`src/rtl/mem_wb_stage_pkg.sv`:
```
// Shared types and widths for the memory-access / MEM-WB stage.
package mem_wb_stage_pkg;

  localparam int unsigned RREG_W  = 32;  // Rreg_Bus width
  localparam int unsigned RADDR_W = 5;   // Rreg_AddrBus width
  localparam int unsigned CNT_W   = 8;   // BUSY-cycle counter width

  typedef enum logic {
    MEM_IDLE = 1'b0,
    MEM_BUSY = 1'b1
  } mem_state_e;

  typedef struct packed {
    logic               wite_reg;
    logic [RADDR_W-1:0] wite_reg_addr;
    logic [RREG_W-1:0]  alu0;
    logic               read_mem;
    logic [RREG_W-1:0]  read_mem_data;
  } wb_bundle_t;

endpackage

```
`src/rtl/mem_wb_stage_dmem_timer.sv`:
```
// BUSY-cycle counter; expired_o flags the last cycle allowed to wait for ack.
module dmem_timer
  import mem_wb_stage_pkg::*;
#(
  parameter int unsigned TIMEOUT = 16
) (
  input  logic clk,
  input  logic rst_n,
  input  logic clr_i,
  input  logic en_i,
  output logic expired_o
);

  logic [CNT_W-1:0] cnt_q, cnt_d;

  // Clear has priority over counting.
  always_comb begin
    cnt_d = cnt_q;
    if (clr_i)     cnt_d = '0;
    else if (en_i) cnt_d = cnt_q + 1'b1;
  end

  // Counter register.
  always_ff @(posedge clk or negedge rst_n) begin
    if (!rst_n) cnt_q <= '0;
    else        cnt_q <= cnt_d;
  end

  assign expired_o = (cnt_q == CNT_W'(TIMEOUT - 1));

endmodule

```
`src/rtl/mem_wb_stage.sv`:
```
// Memory-access stage with req/ack data-memory handshake, timeout abort and
// the MEM/WB pipeline register.
module mem_wb_stage
  import mem_wb_stage_pkg::*;
#(
  parameter int unsigned TIMEOUT = 16
) (
  input  logic               clk,
  input  logic               rst,
  input  logic               valid_MEM,
  input  logic               wite_reg_MEM,
  input  logic [RADDR_W-1:0] wite_reg_addr_MEM,
  input  logic [RREG_W-1:0]  ALU0_MEM,
  input  logic               read_mem_MEM,
  input  logic               wite_mem_MEM,
  input  logic [RREG_W-1:0]  wite_mem_data_MEM,
  output logic               stall_MEM,
  output logic               dmem_req,
  output logic               dmem_we,
  output logic [RREG_W-1:0]  dmem_addr,
  output logic [RREG_W-1:0]  dmem_wdata,
  input  logic               dmem_ack,
  input  logic [RREG_W-1:0]  dmem_rdata,
  output logic               wite_reg_WB,
  output logic [RADDR_W-1:0] wite_reg_addr_WB,
  output logic [RREG_W-1:0]  ALU0_WB,
  output logic               read_mem_WB,
  output logic [RREG_W-1:0]  read_mem_data_WB,
  output logic               mem_err
);

  mem_state_e         state_q, state_d;
  logic               req_q, req_d;
  logic               we_q, we_d;
  logic [RREG_W-1:0]  addr_q, addr_d;
  logic [RREG_W-1:0]  wdata_q, wdata_d;
  logic [RADDR_W-1:0] dest_q, dest_d;
  logic               load_q, load_d;
  logic               wreg_q, wreg_d;
  wb_bundle_t         wb_q, wb_d;
  logic               err_q, err_d;

  logic mem_op, accept, expired;

  assign mem_op = valid_MEM & (read_mem_MEM | wite_mem_MEM);
  assign accept = (state_q == MEM_IDLE) & mem_op;

  dmem_timer #(.TIMEOUT(TIMEOUT)) u_timer (
    .clk      (clk),
    .rst_n    (rst),
    .clr_i    (accept),
    .en_i     ((state_q == MEM_BUSY) & ~dmem_ack),
    .expired_o(expired)
  );

  // Next-state, handshake and WB-bundle selection; ALU0 of a memory op is the
  // latched address, so addr_q doubles as the latched ALU0.
  always_comb begin
    state_d   = state_q;
    req_d     = req_q;
    we_d      = we_q;
    addr_d    = addr_q;
    wdata_d   = wdata_q;
    dest_d    = dest_q;
    load_d    = load_q;
    wreg_d    = wreg_q;
    wb_d      = wb_q;
    err_d     = err_q;
    stall_MEM = 1'b0;
    case (state_q)
      MEM_IDLE: begin
        if (mem_op) begin
          stall_MEM        = 1'b1;
          state_d          = MEM_BUSY;
          req_d            = 1'b1;
          we_d             = wite_mem_MEM;
          addr_d           = ALU0_MEM;
          wdata_d          = wite_mem_data_MEM;
          dest_d           = wite_reg_addr_MEM;
          load_d           = read_mem_MEM & ~wite_mem_MEM;
          wreg_d           = wite_reg_MEM & ~wite_mem_MEM;
          wb_d.wite_reg    = 1'b0;
          wb_d.read_mem    = 1'b0;
        end else if (valid_MEM) begin
          wb_d.wite_reg      = wite_reg_MEM;
          wb_d.wite_reg_addr = wite_reg_addr_MEM;
          wb_d.alu0          = ALU0_MEM;
          wb_d.read_mem      = 1'b0;
          wb_d.read_mem_data = '0;
        end else begin
          wb_d.wite_reg = 1'b0;
          wb_d.read_mem = 1'b0;
        end
      end
      MEM_BUSY: begin
        if (dmem_ack) begin
          state_d            = MEM_IDLE;
          req_d              = 1'b0;
          wb_d.wite_reg      = wreg_q;
          wb_d.wite_reg_addr = dest_q;
          wb_d.alu0          = addr_q;
          wb_d.read_mem      = load_q;
          wb_d.read_mem_data = load_q ? dmem_rdata : '0;
        end else if (expired) begin
          state_d       = MEM_IDLE;
          req_d         = 1'b0;
          err_d         = 1'b1;
          wb_d.wite_reg = 1'b0;
          wb_d.read_mem = 1'b0;
        end else begin
          stall_MEM     = 1'b1;
          wb_d.wite_reg = 1'b0;
          wb_d.read_mem = 1'b0;
        end
      end
      default: state_d = MEM_IDLE;
    endcase
  end

  // State, latched access fields and MEM/WB register.
  always_ff @(posedge clk or negedge rst) begin
    if (!rst) begin
      state_q <= MEM_IDLE;
      req_q   <= 1'b0;
      we_q    <= 1'b0;
      addr_q  <= '0;
      wdata_q <= '0;
      dest_q  <= '0;
      load_q  <= 1'b0;
      wreg_q  <= 1'b0;
      wb_q    <= '0;
      err_q   <= 1'b0;
    end else begin
      state_q <= state_d;
      req_q   <= req_d;
      we_q    <= we_d;
      addr_q  <= addr_d;
      wdata_q <= wdata_d;
      dest_q  <= dest_d;
      load_q  <= load_d;
      wreg_q  <= wreg_d;
      wb_q    <= wb_d;
      err_q   <= err_d;
    end
  end

  assign dmem_req         = req_q;
  assign dmem_we          = we_q;
  assign dmem_addr        = addr_q;
  assign dmem_wdata       = wdata_q;
  assign wite_reg_WB      = wb_q.wite_reg;
  assign wite_reg_addr_WB = wb_q.wite_reg_addr;
  assign ALU0_WB          = wb_q.alu0;
  assign read_mem_WB      = wb_q.read_mem;
  assign read_mem_data_WB = wb_q.read_mem_data;
  assign mem_err          = err_q;

endmodule
```
`config.mk`:
```
export PLATFORM = asap7
export DESIGN_NAME = mem_wb_stage
export DESIGN_NICKNAME = d
export VERILOG_FILES = /design/src/rtl/mem_wb_stage_pkg.sv /design/src/rtl/mem_wb_stage_dmem_timer.sv /design/src/rtl/mem_wb_stage.sv
export SDC_FILE = /design/constraint.sdc
export NUM_CORES = 1
export LEC_CHECK = 0
export ABC_AREA = 0
export BUFFER_PORTS_ARGS = -buffer_cell BUFx2_ASAP7_75t_R
export CAP_MARGIN = 40
export CORE_MARGIN = 0.5
export CORE_UTILIZATION = 25
export CORNER = WC
export CTS_CLUSTER_SIZE = 14
export DETAILED_ROUTE_END_ITERATION = 16
export GPL_TIMING_DRIVEN = 0
export PLACE_DENSITY_LB_ADDON = 0.05
export RECOVER_POWER = 25
export SLEW_MARGIN = 30
export SYNTH_ARGS = -nofsm -noshare
export SYNTH_HDL_FRONTEND = slang
export SYNTH_SLANG_ARGS = --single-unit
export TNS_END_PERCENT = 1
```
`constraint.sdc`:
```
# times in ps, capacitances in fF
create_clock -name clk -period 520 [get_ports clk]
set_input_delay 104 -clock clk [delete_from_list [all_inputs] [get_ports clk]]
set_output_delay 104 -clock clk [all_outputs]
set_load 10 [all_outputs]
```
* Yosys cells after proc, flatten, opt, wreduce, memory -nomap -nowiden
Index checks and enable logic that the tools add are counted.
** Word-level totals
- Bits in registers :: 154
- Latch bits :: 0
- RAM bits :: 0
- Memory bits (read-only) :: 0
- Bits of input ports :: 108
- Output and inout bits :: 139
- Logic and storage cells :: 58
- Memories :: 0
** Cells by class
- Add/sub/neg operators :: 1
- Multipliers :: 0
- Div/mod/pow operators :: 0
- Magnitude comparators :: 0
- Equality and inequality tests :: 6
- Shifts and indexed selects :: 0
- Mux-type cells :: 22
- Bitwise operators :: 9
- Reduce and logical (&&, ||, !) cells :: 5
** Operators by type and width (number)
- $pmux 71 s2 :: 1
- $mux 32 :: 4
- $mux 37 :: 3
- $mux 8 :: 2
- $mux 1 :: 10
- $add 8x1->8 const B :: 1
- $eq 8x4->1 const B :: 1
- $ne 2x2->1 const B :: 4
- $reduce_and 3->1 :: 2
- $and 1x1->1 :: 5
- $pmux 1 s2 :: 2
- $reduce_and 2->1 :: 2
- $ne 3x2->1 const B :: 1
- $not 1->1 :: 3
- $reduce_bool 2->1 :: 1
- $or 1x1->1 :: 1

* Longest topological paths before layout
Gate-level depths: netlist (run 1).
- Word-level depth :: 4
- Depth in mapped cells :: 7
- Mapped depth without buffers :: 3

* Cells and area by module
A second synthesis (run 1) with hierarchy kept.
** Second synthesis, totals
- Cells, all modules :: 757
- Area total of the unflattened synthesis :: 109.423 µm²
** By module, submodules not included
- mem_wb_stage :: times used 1, cells each 719, area each 103.591 µm², sequential area each 55.346 µm²
- dmem_timer :: times used 1, cells each 38, area each 5.832 µm², sequential area each 3.033 µm²

* Worst setup path before layout (run 1)
OpenSTA, ideal clock, no wires.
- Path type :: register to output
- Start :: reg state_q
- End :: out stall_MEM
- Arrival :: 341.0 ps
- Data required time :: 416.0 ps
- Setup slack :: 75.0 ps
- Cell stages (with the launch flop) :: 7
- Buffers on the path :: 4
- Cells stage by stage :: DFFASRHQNx1 -> BUFx4f -> OA211x2 -> BUFx6f -> BUFx6f -> BUFx6f -> OR2x2
** On the way
- Longest elaborated chain between the ends :: 2
** Ends and longest elaborated chain
- from (decl) :: RTL line mem_wb_stage.sv:32 : mem_state_e state_q, state_d;
- from (signal assigned) :: RTL line mem_wb_stage.sv:134 : state_q <= state_d;
- $not 1->1 (no line)
- $pmux 1 s2 * :: RTL line mem_wb_stage.sv:70 : case (state_q)
- to (decl) :: RTL line mem_wb_stage.sv:17 : output logic stall_MEM,
Every way passes the cells marked *; elsewhere a longest branch is shown, timed or not.

* Final worst setup path (run 1)
Same ends and word-level chain as after synthesis.

==> flow_summary.json, run 1 <==
{
  "tritoncts": "built",
  "power.switching_uw": 514,
  "timing.rr.end": "wite_reg_addr_WB[2]",
  "crit_type": "reg -> out",
  "gp_congestion": 0.547,
  "r2r_slack_ps": 70,
  "rsz0062_at_grt": "yes",
  "drv_slew": 93,
  "status": "finished with violations",
  "holdPathEnd": "read_mem_data_WB[11]",
  "start_util": 0.253,
  "io_buffers": 246,
  "detail_route.iter0.violations": 150,
  "dpl.hpwl_mm": 2.35,
  "grt_max_degree": 47,
  "power_density_mw_per_mm2": 7930,
  "gr-total-overflow": 0,
  "slowest_delay_ps": 93,
  "rows": 77,
  "area_growth_syn_to_layout_pct": 33.1,
  "setup_ws_ps": -20.0,
  "post-route-min-period_ps": 540,
  "cellLeakagePower_nw": 1410,
  "setup_violations": 1,
  "slowest_stage": "DFFASRHQNx1",
  "nFillCells": 2280,
  "die_area_um2": 482,
  "max-slew-margin-rel": -0.0766,
  "seq_area_um2": 58.4,
  "synth_cells": 767,
  "worstReg2RegStart": "state_q",
  "grt_util_all_layers": 0.0842,
  "die-height_um": 22.0,
  "cts_buffers": 17,
  "combPwrFrac": 0.482,
  "dr.pass1.iters": 4,
  "final_common_cell": "BUFx2",
  "timing.fmax_ghz": 1.85,
  "worstPathCellList": "BUFx6f -> OA211x2 -> BUFx12f -> OR2x2 -> BUFx6f",
  "worstPathRequired_ps": 416,
  "ir_drop_mv": 2.27,
  "finClkSkew_ps": 6.73,
  "worstMarginPinSlew_ps": 345,
  "io_pins": 247,
  "crit_start": "state_q",
  "wl_per_cell_um": 2.38,
  "hold_path.startpoint": "dmem_rdata[11]",
  "p_int_uw": 644,
  "viasPerCell": 6.38,
  "syn_area_um2": 110,
  "final_area_um2": 146,
  "layout_common_cells": "BUFx2, DFFASRHQNx1, TIEHIx1",
  "seq_area_frac_synth": 0.532,
  "cp_data_arrival_time_ps": 436,
  "ys_ff_latch": 154,
  "antennaDiodeCount": 0,
  "clk_pin_slew_worst_paths_ps": 23,
  "power.total_mw": 1.16,
  "drc": 0,
  "pwr-share-clk": 0.223,
  "post_synth.cell_area_avg_um2": 0.143,
  "synth_top_area_cell": "DFFASRHQNx1",
  "htreeDepth": 4,
  "netlist.area_leader.share": 0.532,
  "synthTopCellsByArea": "DFFASRHQNx1, AO21x1, AND2x2",
  "holdPathStages": 3,
  "cp_max_fo": 5,
  "root_buffer": "BUFx4",
  "vias": 8774,
  "crit_buf_inv": 3,
  "synth_warnings": 1,
  "crit_family": "buffers and inverters",
  "clock_latency_ps": 133,
  "grt_first_pass_wirelength_mm": 4.75,
  "fin_nets": 1316,
  "sequentialPowerShare": 0.295,
  "crit_path_start_kind": "flop",
  "crit_path_end_kind": "output pin",
  "die_w_um": 22.0,
  "cap_violations": 0,
  "violations": "slew limit, setup timing",
  "coreArea_um2": 434,
  "multi_input_area_um2": 39.7,
  "wl_mm": 3.28,
  "drive_gt1_frac": 0.421,
  "clock-sinks": 154,
  "grt_pass1_vias": 8014,
  "async_flop_share": 1.00,
  "synth.distinct_cells": 33,
  "postRouteAntennaNets": 0,
  "rr_worst_depth": 7,
  "fin_crit_sh": 1.04,
  "yosys_most_used_dff": "DFFASRHQNx1",
  "cts_buffer_depth": 2,
  "hold_class": "in -> reg",
  "cpMostUsedCell": "BUFx6f",
  "placed_area_um2": 140,
  "sw_frac_of_total": 0.443,
  "hold_violations": 0
}
[repair_timing]
| action | 4_1_cts | 5_1_grt |
|---|---|---|
| hold buffers | 9 | 0 |
| hold endpoints to repair | 27 | 0 |
| pin swaps | 3 | 0 |
| resized for setup | 10 | 2 |
| setup buffers | 10 | 3 |
| gates cloned | 1 | 0 |
| endpoints found under the setup margin | 1 | 1 |
[synthesized netlist by cell type, drive strengths merged, types with 2 or more instances]
cell type,count
AO221,36
AO21,137
OR3,2
NAND2,8
OA21,39
DFFASRHQN,154
OR4,3
AO32,3
INV,148
OA211,2
NOR3,3
OA31,3
NOR2,15
AND5,2
OR2,3
AND4,32
AND2,95
BUF,65
OAI21,3
AND3,5
AOI22,2
[worst max-delay path by stage]
stage                     endpoint  slack, ps  cells after the start
2_1_floorplan            stall_MEM         75                      6
3_3_place_gp   read_mem_data_WB[9]       -129                      1
3_5_place_dp             stall_MEM         -8                      6
4_1_cts                  stall_MEM        -40                      5
5_1_grt                  stall_MEM        -48                      5
6_report                 stall_MEM        -20                      5
[state kept, by name (all words and copies together), names as in the netlist, 5 cells and up]
| name | flops |
|---|---|
| dest_q | 5 |
| u_timer.cnt_q | 8 |
| ALU0_WB | 32 |
| dmem_addr | 32 |
| read_mem_data_WB | 32 |
| wite_reg_addr_WB | 5 |
| dmem_wdata | 32 |
[cells by family (layout without fill, tap and decap cells)]
family,Yosys count,after routing,share of synthesized area
simple gates,169,169,0.143
buf+inv,213,514,0.107
xor+xnor,1,1,0.00146
other cells,1,154,0.000399
compound gates,229,229,0.217
flops,154,154,0.532
[worst reg2reg max path, delay by kind of cell, from the launching register on]
kind,cells,stage delay (ps)
DFF,1,93
AOI/OAI and AO/OA,2,95
and+or+nand+nor,1,39
buffers and inverters,4,191
[power groups by stage]
stage | registers (mW) | clock network [mW] | logic [mW]
after floorplan | 0.345 | 0 | 0.435
after global placement | 0.348 | 0 | 0.558
after detailed placement | 0.347 | 0 | 0.560
after CTS | 0.341 | 0.266 | 0.567
after global routing | 0.345 | 0.277 | 0.581
final | 0.342 | 0.258 | 0.559
[stage by stage]
stage / hold WS (ps) / cells / TNS, ps / util / setup slack (ps)
after floorplan: 75.8 / 920 / 0 / - / 75.0
after global placement: 81.3 / 1320 / -17282 / 0.320 / -129
after CTS: 7.79 / 1373 / -40.3 / 0.338 / -40.3
after detailed placement: 81.5 / 1323 / -8.21 / 0.323 / -8.21
final: 20.1 / 1375 / -20.0 / 0.336 / -20.0
after global routing: 1.87 / 1375 / -47.7 / 0.336 / -47.7
[layer usage]
metal | wire [um] | track usage
M3 | 1530 | 0.160
M4 | 223 | 0.0351
M2 | 1380 | 0.191
M7 | 0 | 0
M5 | 140 | 0.0297
M6 | 0 | 0
[layout make-up]
type,instances,area share
clock buffer,28,0.0335
buffer,62,0.0355
timing repair buffer,272,0.136
sequential,154,0.400
clock inverter,4,0.00210
tie,154,0.0461
inverter,148,0.0444
tap,154,0.0307
multi-input combinational,399,0.272
Note: power is estimated with default switching activity, not from simulation.
==> run 2, diff against run 1 <==
- SYNTH_HIERARCHICAL: not set -> 1
- SYNTH_MINIMUM_KEEP_SIZE: not set -> 0
==> flow_summary.json, run 2 <==
{
  "status": "finished with violations",
  "violations": "slew limit, setup timing",
  "synth_top_area_cell": "DFFASRHQNx1",
  "cp_data_arrival_time_ps": 468,
  "clock_latency_ps": 128,
  "tritoncts": "built",
  "clk_pin_slew_worst_paths_ps": 24,
  "final_common_cell": "BUFx2",
  "cellLeakagePower_nw": 1430,
  "setup_violations": 1,
  "finalHoldWorstSlack_ps": 25.4,
  "grt_first_pass_wirelength_mm": 4.66,
  "crit_type": "reg -> out",
  "max-slew-margin-rel": -0.0417,
  "root_buffer": "BUFx4",
  "synth_warnings": 33,
  "drive_gt1_frac": 0.434,
  "rsz0062_at_grt": "yes",
  "slowest_delay_ps": 98,
  "synthTopCellsByArea": "DFFASRHQNx1, AO21x1, AND2x2",
  "synthTopCellsByCount": "DFFASRHQNx1, INVx1, AO21x1, AND2x2, BUFx2",
  "wl_per_cell_um": 2.32,
  "drc": 0,
  "cts_buffers": 17,
  "post_synth.cell_area_avg_um2": 0.145,
  "power.total_mw": 1.16,
  "finalNonFillerCells": 1362,
  "cts_buffer_depth": 2,
  "nFillCells": 2254,
  "syn_area_um2": 109,
  "layout_common_cells": "BUFx2, DFFASRHQNx1, TIEHIx1",
  "ir_drop_mv": 2.04,
  "cpMostUsedCell": "INVx1",
  "finClkSkew_ps": 7.07,
  "cp_max_fo": 2,
  "hold_class": "in -> reg",
  "seq_area_frac_synth": 0.534,
  "synth_cells": 757,
  "viasPerCell": 6.27,
  "yosys_most_used_dff": "DFFASRHQNx1",
  "crit_path_start_kind": "flop",
  "slowest_stage": "DFFASRHQNx1",
  "vias": 8544,
  "clock-sinks": 154,
  "area_growth_syn_to_layout_pct": 33.0,
  "grt_pass1_vias": 7912,
  "io_pins": 247,
  "worstPathCellList": "OR4x1 -> INVx1 -> AND5x2 -> INVx1 -> AO21x1 -> BUFx6f",
  "coreArea_um2": 433,
  "fin_nets": 1304,
  "timing.fmax_ghz": 1.75,
  "drv_slew": 32,
  "gp_congestion": 0.531,
  "synth.distinct_cells": 33,
  "antennaDiodeCount": 0,
  "netlist.area_leader.share": 0.534,
  "ys_ff_latch": 154,
  "hold_violations": 0,
  "cap_violations": 0,
  "async_flop_share": 1.00,
  "dp_cells": 1313,
  "worstPathRequired_ps": 416,
  "post-place-ws_ps": -11.5,
  "grt_max_degree": 44,
  "htreeDepth": 4,
  "multi_input_area_um2": 38.9,
  "seq_area_um2": 58.4,
  "die-height_um": 21.9,
  "die_area_um2": 481,
  "postRouteAntennaNets": 0,
  "crit_path_end_kind": "output pin",
  "fin_crit_sh": 1.10,
  "utilization": 0.336,
  "rows": 77,
  "io_buffers": 246,
  "power_density_mw_per_mm2": 7960,
  "die_w_um": 21.9,
  "start_util": 0.253,
  "dr.pass1.iters": 4,
  "worstMarginPinSlew_ps": 333,
  "rr_worst_depth": 9,
  "post-route-min-period_ps": 572,
  "synth.most_common_cell": "DFFASRHQNx1",
  "grt_util_all_layers": 0.0805,
  "dpl.hpwl_mm": 2.32,
  "holdPathStages": 3,
  "gr-total-overflow": 0,
  "detail_route.iter0.violations": 221,
  "wl_mm": 3.16,
  "setup_ws_ps": -52.5
}
==> run 2: cell count changes in the layout (fill, tap and decap cells not counted), sizes merged, moves of 2 or more <==
cell	change
NOR2	-2
AND3	+2
NOR3	-3
BUF	-7
OA31	-3
==> run 2: report_power, final <==
part	internal, mW	switching, mW	leakage [nW]
combinational	0.174	0.386	973
sequential	0.321	0.0198	354
clock	0.150	0.106	102
total	0.645	0.512	1430
==> run 2: per-layer routing <==
metal  vias to the layer above  wire, um  global-route usage  share of wire
M1                        3188         -                   -              -
M2                        4782      1350               0.185           0.43
M3                         430      1430               0.150           0.45
M4                         144       250              0.0350          0.079
M5                           0       137              0.0286          0.043
M6                           0         0                   0              0
M7                           -         0                   0              0
==> run 2: cell type report <==
cell class              count  area share
plain buffers              60      0.0388
repair buffers            269       0.135
clock buffers              26      0.0330
flip-flops and latches    154       0.401
well taps                 154      0.0309
multi-input cells         392       0.267
clock inverters             5     0.00250
inverters                 148      0.0449
tie cells                 154      0.0463
==> run 2: metrics by stage <==
step	setup TNS [ps]	area [um2]
final	-52.5	146
after floorplan	0	116
after global routing	-76.9	146
after global placement	-17534	138
after detailed placement	-15.6	140
after CTS	-64.2	146
==> run 2: worst paths after layout <==
kind                                   from              endpoint  slack [ps]
max                        u_timer/cnt_q[0]             stall_MEM         -52
min                          dmem_rdata[17]  read_mem_data_WB[17]          25
max reg2reg                         state_q      u_timer/cnt_q[7]          69
min reg2reg                        dmem_req              dmem_req          85
max in group asynchronous               rst         dmem_addr[22]         156
min in group asynchronous               rst  read_mem_data_WB[13]          38
==> run 2: cell families after synthesis <==
| group | count (synthesis) | synth area share |
|---|---|---|
| and+or+nand+nor | 166 | 0.139 |
| xor gates and xnor gates | 2 | 0.00293 |
| DFF | 154 | 0.534 |
| other | 2 | 0.000799 |
| buffers and inverters | 209 | 0.112 |
| AOI/OAI and AO/OA | 224 | 0.212 |
==> run 2: repair_timing <==
action	4_1_cts	5_1_grt
endpoints found under the hold margin	14	6
setup endpoints to repair	1	1
setup buffers	10	0
hold buffers	3	6
pin swaps	2	1
gates resized for setup	4	0
==> run 2: critical path, delay by kind of cell (launching register included) <==
family | cells | cell delay [ps]
simple gates | 2 | 130
compound gates | 1 | 39
buf+inv | 3 | 72
flops | 1 | 98
